===== src/rtl/clk_copy_pkg.sv =====
// -----------------------------------------------------------------------------
// clk_copy_pkg
// Shared definitions for the clk_copy arbiter:
//   - state_t     : arbiter FSM encoding (IDLE / RUN / GUARD)
//   - DEF_*       : default parameter values for clk_copy_arbiter
//   - MAX_NREQ    : widest requester vector supported by onehot()
//   - onehot(idx) : index -> one-hot vector (MAX_NREQ bits, caller truncates)
// -----------------------------------------------------------------------------
package clk_copy_pkg;

  typedef enum logic [1:0] {
    ST_IDLE  = 2'd0,
    ST_RUN   = 2'd1,
    ST_GUARD = 2'd2
  } state_t;

  localparam int MAX_NREQ       = 16;
  localparam int DEF_NREQ       = 4;
  localparam int DEF_MIN_ON     = 4;
  localparam int DEF_GUARD      = 2;
  localparam int DEF_TMO_CYCLES = 64;

  function automatic logic [MAX_NREQ-1:0] onehot(input logic [3:0] idx);
    logic [MAX_NREQ-1:0] vec;
    vec      = '0;
    vec[idx] = 1'b1;
    return vec;
  endfunction

endpackage


===== src/rtl/clk_copy_arbiter_rr_pick.sv =====
// -----------------------------------------------------------------------------
// rr_pick
// Combinational round-robin picker, shared by the resource arbiters.
// Returns the first set request bit at or after ptr, wrapping NREQ-1 -> 0.
// Ports:
//   req   [NREQ] in   request vector
//   ptr   [PW]   in   round-robin start index (must be < NREQ)
//   valid        out  at least one request is set
//   idx   [PW]   out  winning index (0 when valid is low)
// -----------------------------------------------------------------------------
module rr_pick
  import clk_copy_pkg::*;
#(
  parameter int NREQ = DEF_NREQ,
  parameter int PW   = $clog2(NREQ)
) (
  input  logic [NREQ-1:0] req,
  input  logic [PW-1:0]   ptr,
  output logic            valid,
  output logic [PW-1:0]   idx
);

  logic [NREQ-1:0] rot;
  int              sum;

  always_comb begin
    valid = 1'b0;
    idx   = '0;
    sum   = 0;
    // Rotate so that bit 0 of rot is req[ptr]; bit i is req[(ptr+i) % NREQ].
    rot   = NREQ'({req, req} >> ptr);
    for (int i = 0; i < NREQ; i++) begin
      if (!valid && rot[i]) begin
        valid = 1'b1;
        sum   = int'(ptr) + i;
        if (sum >= NREQ) sum = sum - NREQ;
        idx   = PW'(sum);
      end
    end
  end

endmodule


===== src/rtl/clk_copy_arbiter.sv =====
// -----------------------------------------------------------------------------
// clk_copy_arbiter
// Shares one clk_copy instance between NREQ requesters using a level req/gnt
// handshake. copy_en is a registered signal so the copy starts and stops on
// clk edges. Each grant lasts at least MIN_ON cycles, consecutive owners are
// separated by exactly GUARD dead cycles, and the next owner is chosen
// round-robin starting after the previous owner.
//
// Optional feature macro: CLK_COPY_ARB_TMO_EN
//   defined   : a grant is forcibly released after TMO_CYCLES copy_en cycles,
//               tmo pulses for one cycle (the first dead cycle)
//   undefined : no time limit, tmo is constant 0
//
// Ports:
//   clk      in   system clock, all state on posedge
//   rst      in   asynchronous active-high reset
//   req      in   [NREQ] level request per requester
//   gnt      out  [NREQ] one-hot grant, zero when nobody owns the copy
//   owner    out  [$clog2(NREQ)] current/last owner index
//   copy_en  out  copy enable, high only while a grant is active
//   busy     out  high whenever the arbiter is not idle
//   tmo      out  one-cycle pulse on forced release
// -----------------------------------------------------------------------------
module clk_copy_arbiter
  import clk_copy_pkg::*;
#(
  parameter int NREQ       = DEF_NREQ,
  parameter int MIN_ON     = DEF_MIN_ON,
  parameter int GUARD      = DEF_GUARD,
  parameter int TMO_CYCLES = DEF_TMO_CYCLES
) (
  input  logic                    clk,
  input  logic                    rst,
  input  logic [NREQ-1:0]         req,
  output logic [NREQ-1:0]         gnt,
  output logic [$clog2(NREQ)-1:0] owner,
  output logic                    copy_en,
  output logic                    busy,
  output logic                    tmo
);

  localparam int PW = $clog2(NREQ);

`ifdef CLK_COPY_ARB_TMO_EN
  localparam bit TMO_EN = 1'b1;
`else
  localparam bit TMO_EN = 1'b0;
`endif

  // on_cnt only has to count as far as the largest value it is compared with.
  localparam int ON_MAX = TMO_EN ? TMO_CYCLES : MIN_ON;
  localparam int ON_W   = $clog2(ON_MAX + 1);
  localparam int GW     = $clog2(GUARD + 1);

  localparam logic [ON_W-1:0] MIN_ON_C = ON_W'(MIN_ON);
  localparam logic [ON_W-1:0] ON_MAX_C = ON_W'(ON_MAX);
  localparam logic [GW-1:0]   GUARD_C  = GW'(GUARD);
  localparam logic [PW-1:0]   LAST_IDX = PW'(NREQ - 1);

  state_t            state_q,     state_d;
  logic [ON_W-1:0]   on_cnt_q,    on_cnt_d;
  logic [GW-1:0]     guard_cnt_q, guard_cnt_d;
  logic [PW-1:0]     rr_ptr_q,    rr_ptr_d;
  logic [NREQ-1:0]   gnt_q,       gnt_d;
  logic [PW-1:0]     owner_q,     owner_d;
  logic              copy_en_q,   copy_en_d;
  logic              tmo_q,       tmo_d;

  logic              pick_valid;
  logic [PW-1:0]     pick_idx;
  logic              tmo_hit;
  logic              grant_now;

  rr_pick #(
    .NREQ (NREQ),
    .PW   (PW)
  ) u_rr_pick (
    .req   (req),
    .ptr   (rr_ptr_q),
    .valid (pick_valid),
    .idx   (pick_idx)
  );

`ifdef CLK_COPY_ARB_TMO_EN
  // on_cnt saturates at TMO_CYCLES, so equality marks the last allowed cycle.
  assign tmo_hit = (on_cnt_q == ON_MAX_C);
`else
  assign tmo_hit = 1'b0;
`endif

  always_comb begin
    // NOTE: every signal written here gets a default first; a path that
    // leaves one unassigned would infer a latch.
    state_d     = state_q;
    on_cnt_d    = on_cnt_q;
    guard_cnt_d = guard_cnt_q;
    rr_ptr_d    = rr_ptr_q;
    gnt_d       = gnt_q;
    owner_d     = owner_q;
    copy_en_d   = copy_en_q;
    tmo_d       = 1'b0;
    grant_now   = 1'b0;

    unique case (state_q)
      ST_IDLE: begin
        grant_now = pick_valid;
      end

      ST_RUN: begin
        if (on_cnt_q != ON_MAX_C) on_cnt_d = on_cnt_q + ON_W'(1);
        // A dropped req inside the MIN_ON window is simply not looked at,
        // so a drop-and-reraise behaves like a held request.
        if (tmo_hit || (!req[owner_q] && on_cnt_q >= MIN_ON_C)) begin
          state_d     = ST_GUARD;
          gnt_d       = '0;
          copy_en_d   = 1'b0;
          guard_cnt_d = GW'(1);
          rr_ptr_d    = (owner_q == LAST_IDX) ? '0 : owner_q + PW'(1);
          // Only flag a timeout when the owner still wanted the copy.
          tmo_d       = tmo_hit & req[owner_q];
        end
      end

      ST_GUARD: begin
        // Arbitrate in the last dead cycle so the gap is exactly GUARD cycles.
        if (guard_cnt_q == GUARD_C) begin
          grant_now = pick_valid;
          if (!pick_valid) state_d = ST_IDLE;
        end else begin
          guard_cnt_d = guard_cnt_q + GW'(1);
        end
      end

      default: begin
        state_d = ST_IDLE;
      end
    endcase

    if (grant_now) begin
      state_d   = ST_RUN;
      gnt_d     = NREQ'(onehot(4'(pick_idx)));
      owner_d   = pick_idx;
      copy_en_d = 1'b1;
      on_cnt_d  = ON_W'(1);
    end
  end

  // NOTE: asynchronous reset clears gnt/copy_en immediately, without waiting
  // for a clock edge, so a reset in the middle of a grant stops the copy at once.
  always_ff @(posedge clk or posedge rst) begin
    if (rst) begin
      state_q     <= ST_IDLE;
      on_cnt_q    <= '0;
      guard_cnt_q <= '0;
      rr_ptr_q    <= '0;
      gnt_q       <= '0;
      owner_q     <= '0;
      copy_en_q   <= 1'b0;
      tmo_q       <= 1'b0;
    end else begin
      // NOTE: non-blocking assignments so every register samples the values
      // from before this edge, independent of statement order.
      state_q     <= state_d;
      on_cnt_q    <= on_cnt_d;
      guard_cnt_q <= guard_cnt_d;
      rr_ptr_q    <= rr_ptr_d;
      gnt_q       <= gnt_d;
      owner_q     <= owner_d;
      copy_en_q   <= copy_en_d;
      tmo_q       <= tmo_d;
    end
  end

  assign gnt     = gnt_q;
  assign owner   = owner_q;
  assign copy_en = copy_en_q;
  assign busy    = (state_q != ST_IDLE);
  assign tmo     = tmo_q;

endmodule

===== config.mk =====
export PLATFORM = asap7
export DESIGN_NAME = clk_copy_arbiter
export DESIGN_NICKNAME = d
export VERILOG_FILES = /design/src/rtl/clk_copy_pkg.sv /design/src/rtl/clk_copy_arbiter_rr_pick.sv /design/src/rtl/clk_copy_arbiter.sv
export SDC_FILE = /design/constraint.sdc
export NUM_CORES = 1
export LEC_CHECK = 0
export BUFFER_PORTS_ARGS = -buffer_cell BUFx2_ASAP7_75t_R
export CORE_MARGIN = 1.5
export CORE_UTILIZATION = 45
export CORNER = BC
export CTS_CLUSTER_SIZE = 30
export DETAILED_ROUTE_END_ITERATION = 8
export GPL_ROUTABILITY_DRIVEN = 0
export MAX_ROUTING_LAYER = M5
export PLACE_DENSITY = 0.69
export RECOVER_POWER = 100
export SETUP_SLACK_MARGIN = 5.0
export SLEW_MARGIN = 25
export SYNTH_ARGS = -nofsm -noshare
export SYNTH_HDL_FRONTEND = slang
export SYNTH_SLANG_ARGS = --single-unit

===== constraint.sdc =====
# times in ps, capacitances in fF
create_clock -name clk -period 230 [get_ports clk]
set_input_delay 23 -clock clk [delete_from_list [all_inputs] [get_ports clk]]
set_output_delay 23 -clock clk [all_outputs]
set_load 5 [all_outputs]

==> After elaboration in Yosys (flattened, before gate mapping) <==
Index checks and enable logic that the tools add are counted.
{ "totals": {"ff_bits": 16, "latchBits": 0, "ram_bits": 0, "mem_bits_ro": 0, "in_bits": 6, "output_inout_bits": 9, "wordCells": 93, "memories": 0} }
{ "op_classes": {"addsub": 10, "multipliers": 0, "n_div": 0, "magnitude_cmp": 8, "eq_ne": 11, "shifts": 1, "mux": 36, "bitwise_logic": 0, "n_reduce_logical": 20} }
{ "op_table": {"columns": ["operator", "count"], "rows": [
  ["2-bit two-way mux", 15],
  ["3-bit >= comparator, second input constant", 4],
  ["4-bit two-way mux", 3],
  ["3-bit != test, second input constant", 4],
  ["1-bit two-way mux", 10],
  ["2-bit nonzero test", 5],
  ["3-bit two-way mux", 3],
  ["8-bit by 2-bit >> shifter with 4-bit output", 1],
  ["2-bit by 1-bit subtractor with 2-bit output, second input constant", 4],
  ["2-bit by 2-bit adder with 3-bit output, second input constant", 2],
  ["2-bit equality test, second input constant", 3],
  ["2-bit != test, second input constant", 3],
  ["2-bit case mux with 3 select lines", 1],
  ["2-bit AND reduction", 3],
  ["1-bit logical AND", 5],
  ["2-bit by 5-bit less-than comparator with 1-bit output, second input constant", 1],
  ["2-bit by 1-bit adder with 2-bit output, second input constant", 2],
  ["1-bit zero test", 4],
  ["2-bit case mux with 2 select lines", 1],
  ["4-bit AND reduction", 1],
  ["2-bit by 1-bit adder with 3-bit output, second input constant", 1],
  ["3-bit by 1-bit adder with 3-bit output, second input constant", 1],
  ["2-bit by 3-bit >= comparator with 1-bit output, second input constant", 1],
  ["2-bit by 3-bit less-than comparator with 1-bit output, second input constant", 1],
  ["other kinds (7)", 7]
]} }

==> Depth between registers and ports, before layout <==
Gate-level depths: netlist of run 1.
{ "logic_depth": {"ltp_word": 16, "mapped_depth": 8, "mapped_depth_nobuf": 5} }

==> Cells and area by module <==
From an unflattened synthesis of run 1, not the netlist that was laid out.
{ "hier_totals": {"cells_unflattened": 107, "area_unflattened_um2": 14.216} }
{ "modules_own_cells": {"columns": ["mod", "instances", "cells_per_inst", "area_each_um2", "seq_area_each_um2"], "rows": [
  ["clk_copy_arbiter", 1, 92, 12.816, 6.065],
  ["rr_pick", 1, 15, 1.400, 0.000]
]} }

==> Worst setup path after synthesis of run 1 <==
Ideal clock, no wire load.
{ "synth_timing": {"kind": "register to register", "from": "reg owner_q[0], in the netlist owner[0]", "to": "reg gnt_q[0], in the netlist gnt[0]", "setup_ps": 15.5, "arrival_time_ps": 172.5, "t_required_ps": 214.5, "path_slack_ps": 42.0, "stages_incl_launch_ff": 8, "path_buffers": 2, "synth_period_minus_slack_ps": 188.0, "cell_sequence": "DFFASRHQNx1 -> INVx5 -> OA211x2 -> OA211x2 -> BUFx6f -> OR2x2 -> BUFx6f -> OAI22x1"} }
{ "synth_via": {"elab_chain_cells": 6} }
{ "synth_rtl": {"columns": ["element", "line_no", "rtl"], "rows": [
  ["from (decl)", "clk_copy_arbiter.sv:65", "logic [PW-1:0] owner_q, owner_d;"],
  ["from (signal assigned)", "clk_copy_arbiter.sv:168", "owner_q <= owner_d;"],
  ["1-bit binary-select mux with 2-bit select", null, null],
  ["1-bit two-way mux", null, null],
  ["1-bit zero test", "clk_copy_arbiter.sv:113", "if (tmo_hit || (!req[owner_q] && on_cnt_q >= MIN_ON_C)) begin"],
  ["1-bit logical AND", "clk_copy_arbiter.sv:113", null],
  ["2-bit nonzero test (no source line)", null, null],
  ["2-bit AND reduction (no source line)", null, null],
  ["to (signal assigned)", "clk_copy_arbiter.sv:167", "gnt_q <= gnt_d;"],
  ["to (decl)", "clk_copy_arbiter.sv:64", "logic [NREQ-1:0] gnt_q, gnt_d;"]
]} }
No other way between the ends. The select of a mux whose other input is x is not followed.
A chain may end at the register's enable or synchronous reset.

==> Final worst setup path of run 1 <==
{ "layout_timing": {"from": "reg owner_q[1], in the netlist owner[1]", "to": "reg gnt_q[0], in the netlist gnt[0]"} }
Same word-level chain as after synthesis.

==> flow_results.org, run 1 <==
** CTS
- The root buffer cell chosen for the clock tree is BUFx2_ASAP7_75t_R.
- After clock tree synthesis, the flow added hold-fix buffers numbering 0.
- Clock tree synthesis found a total of 16 sinks.
- Number of H-tree levels :: 1
- Clock tree synthesis inserted a total of 3 buffers.
- The longest clock path from root to sink contains 2 buffers.
- CTS tree :: done
- Number of buffers inserted by post-CTS setup repair :: 0
- Clock latency of the later-clocked register in the worst-skew pair :: between 30 and 40 ps
- In this run, post-CTS repair resized a total of 0 instances.
- After clock tree synthesis, the clock-pin slew on the worst setup and hold paths is 20 ps.

** Job
- Number of violations of the max-capacitance limit :: 0

** Cells and area
- Util after Layout :: 58.2%
- Final Net Count :: 134
- Layout cell share with drive strength beyond 1 :: between 20% and 30%
- The repair_antennas step left the layout with diodes totalling 0.
- Relative to the synthesized area, the layout overhead comes to 19.0%.
- Layout fillers :: 161
- The finished layout holds around 170 standard cells, fillers aside.

** Status
- The run finished with clean final reports.

** Yosys
- The average instance in the mapped netlist occupies about 0.14 µm².
- Sequential elements use between 40 and 50% of the synthesized area.
- Register bit count reported by yosys :: 16
- Synth Cell Area :: between 10 and 15 µm²
- Count of different cell masters after synthesis :: 27
- Warnings from Yosys :: 1
- Synthesized instance count :: slightly below 100

** Timing
- Worst Max-Slew Pin Slew :: around 98 ps
- Setup repair after global routing left no endpoint under its margin.
- The final critical path takes up between 80% and 90% of the cycle.
- For the finished layout, the period the worst path requires is about 190 ps.
- Based on the critical path, the design can be clocked at up to 5300 MHz.
- Setup violations remaining at the end of the flow were counted as 0.
- Final number of hold-violating endpoints :: 0
- Clock Skew :: between 2 and 2.5 ps
- For the final routed database, the setup TNS stands at 0 ps.
- Measured against its own limit, the worst slew margin works out to about 69%.
- The final count of pins violating max slew came to 0.
- Worst hold slack :: ~9.9 ps

** Pwr
- Total Power Consumption :: around 630 µW
- Power per cell area :: ~38000 nW/µm²
- Of the total power, registers draw between 30% and 40%.
- Leakage Power :: around 7.5 nW
- Worst VDD drop :: ~13 mV
- Summed over all nets, the switching power comes to about 270 µW.
- Combinational logic burns roughly 52% of the power.
- Switching share of power :: 43.0%
- The internal portion of the total power is ~360 µW.
- Clock network fraction of total power :: between 10 and 15%

** Place
- Including well taps, the total number of placed cells is between 150 and 200.
- Once detailed placement completed, the half-perimeter wirelength came to 193 µm.
- The count of buffers added on input and output ports is 13.

** Global routing
- Tot GR Track Use :: about 5.7%
- Number of global-route vias before repair :: 867
- Global routing finished with a remaining overflow of 0.
- Pin count of the biggest net entering global routing :: 17
- The first global-routing pass estimated slightly below 400 µm of wire.

** Setup path
- The worst setup path is captured at a flop.
- STA classifies the critical path startpoint as a flop.
- Worst setup path category :: flop to flop
- In this run the worst path has a maximum fanout of 7.
- Arrival time of data at the critical path endpoint :: about 210 ps
- Data required, critical path :: 249 ps

** Die
- Number of primary I/O pins :: 15
- The initial utilization of the core area, before any placement, comes to ~50%.
- The die is about 8.5 µm tall.
- The floorplan has 19 rows.
- The die covers between 70 and 80 µm².
- CORE AREA :: ~28 µm²
- The die is 8.52 µm wide.

** Route
- Antenna-violating nets left :: 0
- Routed vias :: between 900 and 1000
- Vias per cell :: between 5 and 6
- Number of detailed-routing iterations run before antenna repair :: 2
- Remaining design rule violation count :: 0
- After detailed routing, the average wire length per cell comes to between 1 and 1.5 µm.
- Final wirelength :: about 240 µm
- The first routing iteration left 32 violations.

** Hold path
- Worst Hold Class :: input port to async pin
flip-flops by register name (all words and copies together), names as in the netlist:
name / flops
guard_cnt_q: 2
rr_ptr_q: 2
on_cnt_q: 3
copy_en: 1
gnt: 4
owner: 2
state_q: 2
cell families after synthesis:
family,after synthesis,synth area share (%)
buffers and inverters,24,10.5
xor gates and xnor gates,2,2.34
other,2,0.639
DFF,16,44.3
AOI/OAI and AO/OA,31,25.2
and+or+nand+nor,24,16.9
path summary, 6_finish.rpt:
kind | from | slack, ps | end | depth (start not counted)
setup reg to reg | owner[1] | 41 | gnt[0] | 5
max in group asynchronous | rst | 202 | rr_ptr_q[1] | 2
hold reg to reg | gnt[1] | 39 | gnt[1] | 1
setup / recovery | owner[1] | 41 | gnt[0] | 5
hold / removal | rst | 10 | copy_en | 2
min in group clk | req[1] | 19 | rr_ptr_q[0] | 4
power by group through the flow:
| stage | clock [mW] | sequential [mW] | combinational, mW |
|---|---|---|---|
| after floorplan | 0 | 0.220 | 0.311 |
| after global placement | 0 | 0.232 | 0.325 |
| after detailed placement | 0 | 0.234 | 0.327 |
| after CTS | 0.0711 | 0.230 | 0.329 |
| after global routing | 0.0749 | 0.234 | 0.340 |
| final | 0.0699 | 0.230 | 0.327 |
critical path, cell delays in order, from the launching register on:
cell	delay, ps
DFFASRHQNx1_ASAP7_75t_R	64
NAND2x2_ASAP7_75t_R	9
OA211x2_ASAP7_75t_R	29
OA211x2_ASAP7_75t_R	33
OR2x2_ASAP7_75t_R	27
OAI22x1_ASAP7_75t_R	12
synth_stat cells:
| cell | instances | area, µm² |
|---|---|---|
| NAND2x1_ASAP7_75t_R | 6 | 0.525 |
| BUFx2_ASAP7_75t_R | 1 | 0.0729 |
| XNOR2x2_ASAP7_75t_R | 2 | 0.321 |
| AO21x1_ASAP7_75t_R | 10 | 0.875 |
| AOI21x1_ASAP7_75t_R | 4 | 0.467 |
| OA211x2_ASAP7_75t_R | 5 | 0.583 |
| INVx5_ASAP7_75t_R | 1 | 0.102 |
| OR4x1_ASAP7_75t_R | 1 | 0.102 |
| DFFASRHQNx1_ASAP7_75t_R | 16 | 6.07 |
| AND3x1_ASAP7_75t_R | 4 | 0.350 |
| BUFx6f_ASAP7_75t_R | 3 | 0.437 |
| NOR2x1_ASAP7_75t_R | 1 | 0.0875 |
| NAND3x1_ASAP7_75t_R | 1 | 0.160 |
| AO32x1_ASAP7_75t_R | 1 | 0.117 |
| AOI22x1_ASAP7_75t_R | 1 | 0.146 |
| TIELOx1_ASAP7_75t_R | 1 | 0.0437 |
| OAI21x1_ASAP7_75t_R | 2 | 0.233 |
| NAND2x2_ASAP7_75t_R | 1 | 0.146 |
| OR3x1_ASAP7_75t_R | 2 | 0.175 |
| OA21x2_ASAP7_75t_R | 3 | 0.306 |
| OA22x2_ASAP7_75t_R | 1 | 0.146 |
| NOR3x1_ASAP7_75t_R | 1 | 0.160 |
| TIEHIx1_ASAP7_75t_R | 1 | 0.0437 |
| AND2x2_ASAP7_75t_R | 5 | 0.437 |
| INVx1_ASAP7_75t_R | 19 | 0.831 |
| OR2x2_ASAP7_75t_R | 2 | 0.175 |
| OAI22x1_ASAP7_75t_R | 4 | 0.583 |
layout by cell type (no fill, tap or decap), types with 3 or more instances in the layout:
master                   instances
DFFASRHQNx1_ASAP7_75t_R         16
AOI21x1_ASAP7_75t_R              4
TIEHIx1_ASAP7_75t_R             16
INVx1_ASAP7_75t_R               19
AO21x1_ASAP7_75t_R              10
AND2x2_ASAP7_75t_R               5
BUFx2_ASAP7_75t_R               16
NAND2x1_ASAP7_75t_R              6
OA211x2_ASAP7_75t_R              5
AND3x1_ASAP7_75t_R               4
OAI22x1_ASAP7_75t_R              4
OA21x2_ASAP7_75t_R               3
through the flow:
step,setup WS [ps],cell area (µm²)
global placement,46.9,15.9
floorplan,42.0,14.3
detailed placement,45.4,15.9
finish,41.3,16.3
CTS,42.3,16.3
global route,37.9,16.3
area by class of cell:
class                      count  area (µm²)  area share [%]
clock buffer                   4       0.394            2.42
inverter                      20       0.933            5.73
multi-input combinational     57        6.09            37.4
sequential                    16        6.07            37.2
tap                           38        1.11            6.80
tie                           17       0.744            4.57
timing repair buffer          13       0.948            5.82
routing by layer:
layer,up-vias,track usage (%),wire length (µm),share of wire [%]
M7,-,-,0,0
M6,0,-,0,0
M5,0,1.73,12,5.0
M4,13,1.47,21,8.8
M3,48,8.58,116,49
M2,507,9.41,89,37
M1,363,-,-,-
Power figures use the tool's default switching activity.
==> run 2: changes to the inputs <==
==> constraint.sdc (replaced) <==
# times in ps, capacitances in fF
create_clock -name clk -period 194 [get_ports clk]
set_input_delay 19.4 -clock clk [delete_from_list [all_inputs] [get_ports clk]]
set_output_delay 19.4 -clock clk [all_outputs]
set_load 5 [all_outputs]
==> run 2 against run 1 <==
Effect of this change: setup slack got worse by 34 ps; non-clock buffer count increased by 3; critical endpoint unchanged; core utilization increased by 0.83 points; sequential share of layout area decreased by 0.53 points; design area increased by 1.4%; register-to-register slack got worse by 34 ps; fmax increased by 1.2%; routed wire length increased by 2.1%; clock power increased by 21%; largest cell class unchanged; critical path depth decreased by 1; global-route usage about the same; sequential cell count unchanged.
==> flow_results.org, run 2 (synthesized netlist as in run 1, its figures left out) <==
** CTS
- For this design, the sink count on the clock tree is 16.
- CTS built an H-tree with a depth of 1.
- No sink is reached through more buffers than the 2 on the longest clock path.
- Counting the buffers created by CTS gives 3.
- CTS tree :: done
- In this run the clock root is driven by a BUFx2_ASAP7_75t_R.
- After clock tree synthesis, the clock-pin slew on the worst setup and hold paths is approximately 22 ps.
- Hold Buf Count CTS :: 0
- The later pin in the worst-skew pair is clocked with a latency of about 33 ps.
- PostCTS Resize Cnt :: 0

** Route
- Dividing the detail-routed via count by the number of cells gives 5.69.
- Remaining design rule violation count :: 0
- DRC violation total after the first TritonRoute iteration :: 26
- After detailed routing, the average wire length per cell comes to between 1 and 1.5 µm.
- Max layer used :: M5
- Final wirelength :: 244 µm
- The detail route stage leaves a number of antenna-violating nets equal to 0.
- Number of detailed-routing iterations run before antenna repair :: 2
- In the detailed route, the total length drawn on M4 is 13 µm.
- M3 routed wirelength :: approximately 120 µm
- For this block, the via count after detailed routing is 956.
- M2 wire length :: about 95 µm

** Die
- For this design the top-level I/O count stands at 15.
- The die is approximately 8.5 µm tall.
- Horizontal die dimension :: 8.52 µm
- For this configuration, the core starts out at a cell density of 48.9%.
- After floorplanning, the core was divided into 19 placement rows.
- CORE AREA :: between 20 and 30 µm²
- Die Footprint :: slightly above 70 µm²

** Setup path
- Arrival time of data at the critical path endpoint :: about 210 ps
- Max Fanout on Critical Path :: 7
- Worst Setup End Kind :: flop
- Among all stages on the critical path, the largest delay is contributed by DFFASRHQNx1_ASAP7_75t_R.
- The setup check on the worst reg-to-reg path leaves a slack of 8 ps.
- Most frequent CP cell :: OA211x2_ASAP7_75t_R
- The signal on the critical path passes through OA211x2 -> OA211x2 -> OR2x2 -> OAI22x1.
- Maximum single-stage delay on the critical path :: ~60 ps
- The critical path in this run is classified as flop to flop.
- Critical Path Start Type :: flop
- Data on the critical path is required at its endpoint by between 200 and 250 ps.

** Timing
- Post-route clock period utilization :: between 90% and 100%
- Max-Slew Margin vs Limit :: a little over two thirds
- F_max :: between 5000 and 6000 MHz
- Clock Skew :: ~2.4 ps
- The final count of pins violating max slew is 0.
- Final number of hold-violating endpoints :: 0
- Shortest period the worst path allows :: 186 ps
- Setup repair after global routing left no endpoint under its margin.
- Final setup TNS :: 0 ps
- For the pin with the worst max-slew slack, the measured transition is around 98 ps.
- Setup violations remaining at the end of the flow were counted as 0.

** Cells and area
- At the end of the flow, the number of nets in the layout was 137.
- The register with the most flip-flops in the layout has 4 of them.
- Leading cell type in the layout, fill and taps excluded :: INVx1_ASAP7_75t_R
- Antenna Diode Count :: 0
- Highest-count cells in the layout ignoring fill and taps :: INVx1_ASAP7_75t_R (19), BUFx2_ASAP7_75t_R (18), DFFASRHQNx1_ASAP7_75t_R (16), TIEHIx1_ASAP7_75t_R (16), AO21x1_ASAP7_75t_R (10)
- Post-route design area :: roughly 17 µm²
- Layout cell share with drive strength beyond 1 :: about 31%
- Area growth, synth to finish :: 20.7%

** Pwr
- Worst VDD drop :: 15.9 mV
- Leakage Power :: roughly 7.7 nW
- Power per cell area :: 45800 nW/µm²

** Job
- Number of violations of the max-capacitance limit :: 0

** Status
- The run finished with clean final reports.

** Global routing
- The via count of the first global-routing pass is about 890.
- Entering global routing, the biggest net connects 17 pins.
- Total overflow reported by the global router :: 0
- The first global-routing pass estimated just under 400 µm of wire.
- Tot GR Track Use :: 5.65%

** Place
- Total of buffers placed on input and output ports :: 13
- HPWL reported at the end of detailed placement :: roughly 190 µm
- After detailed placement, the total cell area comes to approximately 16 µm².

** Hold path
- Worst Hold Class :: input port to async pin
[run 2: cell types whose count changed in the layout (fill, tap and decap cells not counted)]
cell	previous run	this run
BUFx3_ASAP7_75t_R	0	1
BUFx2_ASAP7_75t_R	16	18
[run 2: timing repair]
action                                  in CTS  in global routing
endpoints found under the setup margin       0                  4
endpoints found under the hold margin        0                  0
setup buffers                                0                  1
[run 2: critical path: cells and delay by family, from the launching register on]
| family | cells | cell delay (ps) |
|---|---|---|
| AO/OA/AOI/OAI | 3 | 85 |
| AND/OR/NAND/NOR | 1 | 27 |
| flip-flops | 1 | 60 |
[run 2: worst paths after layout]
path | startpoint | end | cells after the start
max | owner[0] | gnt[0] | 4
min | rst | state_q[0] | 2
max reg2reg | owner[0] | gnt[0] | 4
min reg2reg | gnt[1] | gnt[1] | 1
max in group asynchronous | rst | rr_ptr_q[1] | 2
min in group clk | req[1] | rr_ptr_q[0] | 4
[run 2: metal layers]
metal  vias up  track usage [%]
M1         369                -
M2         537             9.22
M3          37             8.80
M4          13             1.41
M7           -                -
M5           0             1.67
M6           0                -
[run 2: cell type report]
cell class / count / area, µm²
clock buffers: 4 / 0.394
fillers: 169 / 11.5
inverters: 20 / 0.933
multi-input cells: 57 / 6.09
flip-flops and latches: 16 / 6.07
well taps: 38 / 1.11
tie cells: 17 / 0.744
repair buffers: 16 / 1.18
[run 2: where the power goes]
part	switching (mW)	total, mW	leakage, nW	internal, mW
clock network	0.0408	0.0848	0.283	0.0441
logic	0.227	0.417	5.56	0.189
registers	0.0563	0.255	1.85	0.199
total	0.324	0.756	7.70	0.432
[run 2: per-stage QoR]
| stage | worst slack [ps] | util, % | power [mW] | std cells | hold slack, ps |
|---|---|---|---|---|---|
| finish | 7.56 | 59.0 | 0.756 | 168 | 6.14 |
| global route | 5.23 | 59.0 | 0.783 | 168 | 6.97 |
| CTS | 7.17 | 58.8 | 0.757 | 167 | 6.42 |
| detailed placement | 10.4 | 57.4 | 0.675 | 163 | 38.9 |
| global placement | 13.8 | 57.4 | 0.671 | 163 | 38.9 |
| floorplan | 5.99 | - | 0.629 | 114 | 26.4 |
==> run 3: changes to the inputs <==
--- a/config.mk
+++ b/config.mk
@@ -5,6 +5,7 @@
 export SDC_FILE = /design/constraint.sdc
 export NUM_CORES = 1
 export LEC_CHECK = 0
+export ABC_AREA = 1
 export BUFFER_PORTS_ARGS = -buffer_cell BUFx2_ASAP7_75t_R
 export CORE_MARGIN = 1.5
 export CORE_UTILIZATION = 45
@@ -13,7 +14,7 @@
 export DETAILED_ROUTE_END_ITERATION = 8
 export GPL_ROUTABILITY_DRIVEN = 0
 export MAX_ROUTING_LAYER = M5
-export PLACE_DENSITY = 0.69
+export PLACE_DENSITY = 0.67
 export RECOVER_POWER = 100
 export SETUP_SLACK_MARGIN = 5.0
 export SLEW_MARGIN = 25
==> run 3 against run 2 <==
Effect of this change: the run now ends with negative setup slack unresolved; critical path depth rose by 7; largest cell class unchanged; highest routed layer unchanged; critical path type unchanged; register-to-register slack worse by 11 ps; cell count increased by 48%; synthesized area up 38%.
==> flow_results.org, run 3 <==
** Timing
- Worst hold slack :: 4.29 ps
- Based on the critical path, the design can be clocked at up to roughly 5100 MHz.
- Setup violations remaining at the end of the flow were counted as 6.
- Between clock sinks in the finished design, the worst skew comes to 3.15 ps.
- Final worst setup slack :: -3.39 ps
- Shortest period the worst path allows :: just under 200 ps
- Final number of hold-violating endpoints :: 0
- Worst Max-Slew Pin Slew :: between 90 and 100 ps
- Setup repair after global routing could not meet its margin everywhere.
- The final count of pins violating max slew was 0.
- Post-route clock period utilization :: 102%
- Measured against its own limit, the worst slew margin works out to between 60% and 70%.

** CTS
- CTS tree :: done
- Max Root-Sink Buffers :: 2
- Clock latency of the later-clocked register in the worst-skew pair :: 33 ps
- After clock tree synthesis, the flow added hold-fix buffers numbering 0.
- Clk pin slew, worst setup/hold paths :: about 22 ps
- The tree is rooted in a BUFx2_ASAP7_75t_R.
- CTS built an H-tree with a depth of 1.
- TritonCTS Buffers :: 3
- Clock tree sinks :: 16

** Cells and area
- Compared with the post-synthesis result, the final layout area differs by 29.9%.
- Antenna Diode Count :: 0
- Leaving out fill and tap cells, the most frequent cell in the layout is INVx1_ASAP7_75t_R.
- The top cell types in the final layout, fill and taps aside, are INVx1_ASAP7_75t_R (23), BUFx3_ASAP7_75t_R (21), NAND2x1_ASAP7_75t_R (18).
- Layout cell share with drive strength beyond 1 :: 39.6%
- Final Net Count :: approximately 210
- Measured on the finished design, the core utilization comes to 61.6%.
- Layout fillers :: 214
- Summing all multi-input logic gate instances after layout gives about 11 µm².
- Largest register FFs :: 4
- Storage cell area :: approximately 6.1 µm²

** Pwr
- Of the total power, the share spent switching nets is approximately half.
- Worst VDD drop :: about 12 mV
- Power per cell area :: just under 50000 nW/µm²
- Switching power total :: around 580 µW
- The analysis attributes to cell leakage a power of 13.8 nW.
- Clock network fraction of total power :: 7.0%
- In this run, the combinational gates consume between 70% and 80% of the power.
- The internal power of the cells totals 624 µW.
- Sequential power share :: about a fifth

** Yosys
- Among all flip-flop cells after synthesis, the most frequent one is DFFASRHQNx1_ASAP7_75t_R.
- In this run the biggest area consumer among cell types represents between 30 and 40% of the synthesized area.
- Synthesized instance count :: ~150
- Count of different cell masters after synthesis :: 30
- Synthesized area per cell :: 0.129 µm²
- By instance count, the leading cell after synthesis is INVx1_ASAP7_75t_R.
- XOR/XNOR Fraction of Synth Area :: under 10%
- Cell type contributing the most total cell area after synthesis :: DFFASRHQNx1_ASAP7_75t_R
- Counting flops and latches in the post-synthesis netlist gives 16.
- Share of synthesized registers carrying an async set or reset :: 100%
- Largest family of logic cells by synthesized area :: simple AND/OR/NAND/NOR gates
- Synthesized-area fraction occupied by ao, oa, aoi and oai cells :: 17.4%
- Yosys attributes the largest share of cell area to DFFASRHQNx1_ASAP7_75t_R (32%), NAND2x1_ASAP7_75t_R (9.2%), OAI21x1_ASAP7_75t_R (8.0%).
- Of the total synthesized cell area, the portion taken by full adders, half adders and majority gates is 0%.
- Sequential cell area fraction in the yosys report :: approximately 32%
- Fraction of the mapped netlist area in simple logic gates :: around 38%
- For this run, the number of Yosys warnings is 1.
- The mapped netlist covers 18.9 µm².
- Counting instances in the post-synthesis netlist gives the leading cell types as INVx1_ASAP7_75t_R (24), NAND2x1_ASAP7_75t_R (20), DFFASRHQNx1_ASAP7_75t_R (16).

** Setup path
- At the worst endpoint, the required time is around 210 ps.
- The worst register-to-register path ends at gnt[2].
- Critical Path Start Type :: flop
- Launch point of the worst reg-to-reg path :: rr_ptr_q[0]
- Worst Setup End Kind :: flop
- The worst register-to-register path has a depth of 11.
- The worst setup path is of the flop to flop kind.
- Along the worst path, the maximum fanout reaches 8.
- For the worst setup path, the data arrival time is approximately 220 ps.
- The worst register-to-register path has a setup slack of -3 ps.

** Route
- The detail route stage leaves a number of antenna-violating nets equal to 0.
- The first detailed-routing pass ran for 3 iterations.
- The routed layout has 1338 vias.
- Average wire length per cell after detail routing :: about 1.4 µm
- DRC violation total after the first TritonRoute iteration :: 31
- For this block, the routed nets add up to between 300 and 400 µm of wire.
- In the routed design, unresolved DRC markers number 0.
- After detailed routing, the number of vias per cell comes to 5.40.

** Global routing
- Global routing used around 6.5% of the available tracks.
- Pin count of the biggest net entering global routing :: 17
- The via count of the first global-routing pass came to between 1000 and 1500.
- The first global-routing pass estimated 585 µm of wire.
- Global routing finished with a remaining overflow of 0.

** Status
- Run status :: complete, but fails checks
- Violated checks :: negative setup slack

** Job
- Max-cap violations in this run came to 0.

** Die
- The floorplan has 23 rows.
- Number of primary I/O pins :: 15
- Initial Util :: a little under half
- The floorplan step defined a core boundary enclosing 39.9 µm².
- Horizontal die dimension :: roughly 9.5 µm
- Die Height :: 9.48 µm
- The die covers between 80 and 90 µm².

** Hold path
- Worst Hold Class :: input port to async pin

** Place
- Total of buffers placed on input and output ports :: 13
- Once detailed placement completed, the half-perimeter wirelength came to 284 µm.
run 3: changes by cell type after synthesis, sizes merged, moves of 3 or more:
cell	delta
NOR2	+19
NAND2	+18
OAI21	+11
INV	+9
NAND3	+7
OA211	-5
OAI22	-4
AO21	-3
run 3: cell type report:
type                            instances  area share, %
Clock buffer                            4           1.60
Timing Repair Buffer                   39           13.9
Tie cell                               17           3.02
Multi-Input combinational cell         97           45.3
Inverter                               29           6.11
Tap cell                               46           5.46
Sequential cell                        16           24.7
run 3: power groups by stage:
| stage | registers, mW | clock network, mW | logic, mW |
|---|---|---|---|
| after detailed placement | 0.243 | 0 | 0.835 |
| after global routing | 0.242 | 0.0886 | 0.918 |
| after CTS | 0.239 | 0.0853 | 0.879 |
| after global placement | 0.240 | 0 | 0.828 |
| after floorplan | 0.245 | 0 | 0.643 |
| final | 0.238 | 0.0842 | 0.880 |
run 3: how the worst max path moves through the flow:
stage	start	to	depth (start not counted)
finish	rr_ptr_q[0]	gnt[2]	11
global placement	rr_ptr_q[0]	gnt[3]	11
global route	rr_ptr_q[0]	gnt[2]	10
floorplan	rr_ptr_q[0]	gnt[2]	10
CTS	rr_ptr_q[0]	gnt[2]	10
detailed placement	rr_ptr_q[0]	gnt[2]	11
run 3: cells by family after synthesis:
group,after synthesis
AO/OA/AOI/OAI,30
AND/OR/NAND/NOR,64
other,2
buffers and inverters,32
XOR/XNOR,3
flip-flops,16
run 3: critical path, cell delays in order (launching register included):
cell                     delay, ps
DFFASRHQNx1_ASAP7_75t_R         44
BUFx6f_ASAP7_75t_R              19
INVx6_ASAP7_75t_R               10
NOR2x2_ASAP7_75t_R              11
NOR2x2_ASAP7_75t_R              10
NOR2x2_ASAP7_75t_R              11
INVx3_ASAP7_75t_R                6
OR2x2_ASAP7_75t_R               18
NAND2x2_ASAP7_75t_R             16
BUFx4f_ASAP7_75t_R              20
NAND3x1_ASAP7_75t_R             10
OAI21x1_ASAP7_75t_R              8
run 3: routing by layer:
| layer | global-route usage (%) | wire [µm] |
|---|---|---|
| M4 | 1.32 | 22 |
| M2 | 11.4 | 138 |
| M3 | 9.91 | 166 |
| M5 | 1.42 | 10 |
| M7 | - | 0 |
| M6 | - | 0 |
run 3: stage by stage:
stage                     worst slack (ps)  cell area (µm²)  power (mW)  setup TNS, ps  std cells
after floorplan                      -16.3             19.6       0.888          -97.6        162
after global placement               -2.34             23.5        1.07          -8.97        240
after detailed placement             -5.08             23.5        1.08          -18.6        240
after CTS                            -3.86             24.5        1.20          -11.5        248
after global routing                 -9.15             24.6        1.25          -47.6        248
final                                -3.39             24.6        1.20          -12.0        248
run 3: what timing repair did:
action / CTS / global route
hold endpoints to repair: 0 / 0
setup buffers: 4 / 0
pin swaps: 9 / 0
resized for setup: 6 / 2
endpoints found under the setup margin: 6 / 9
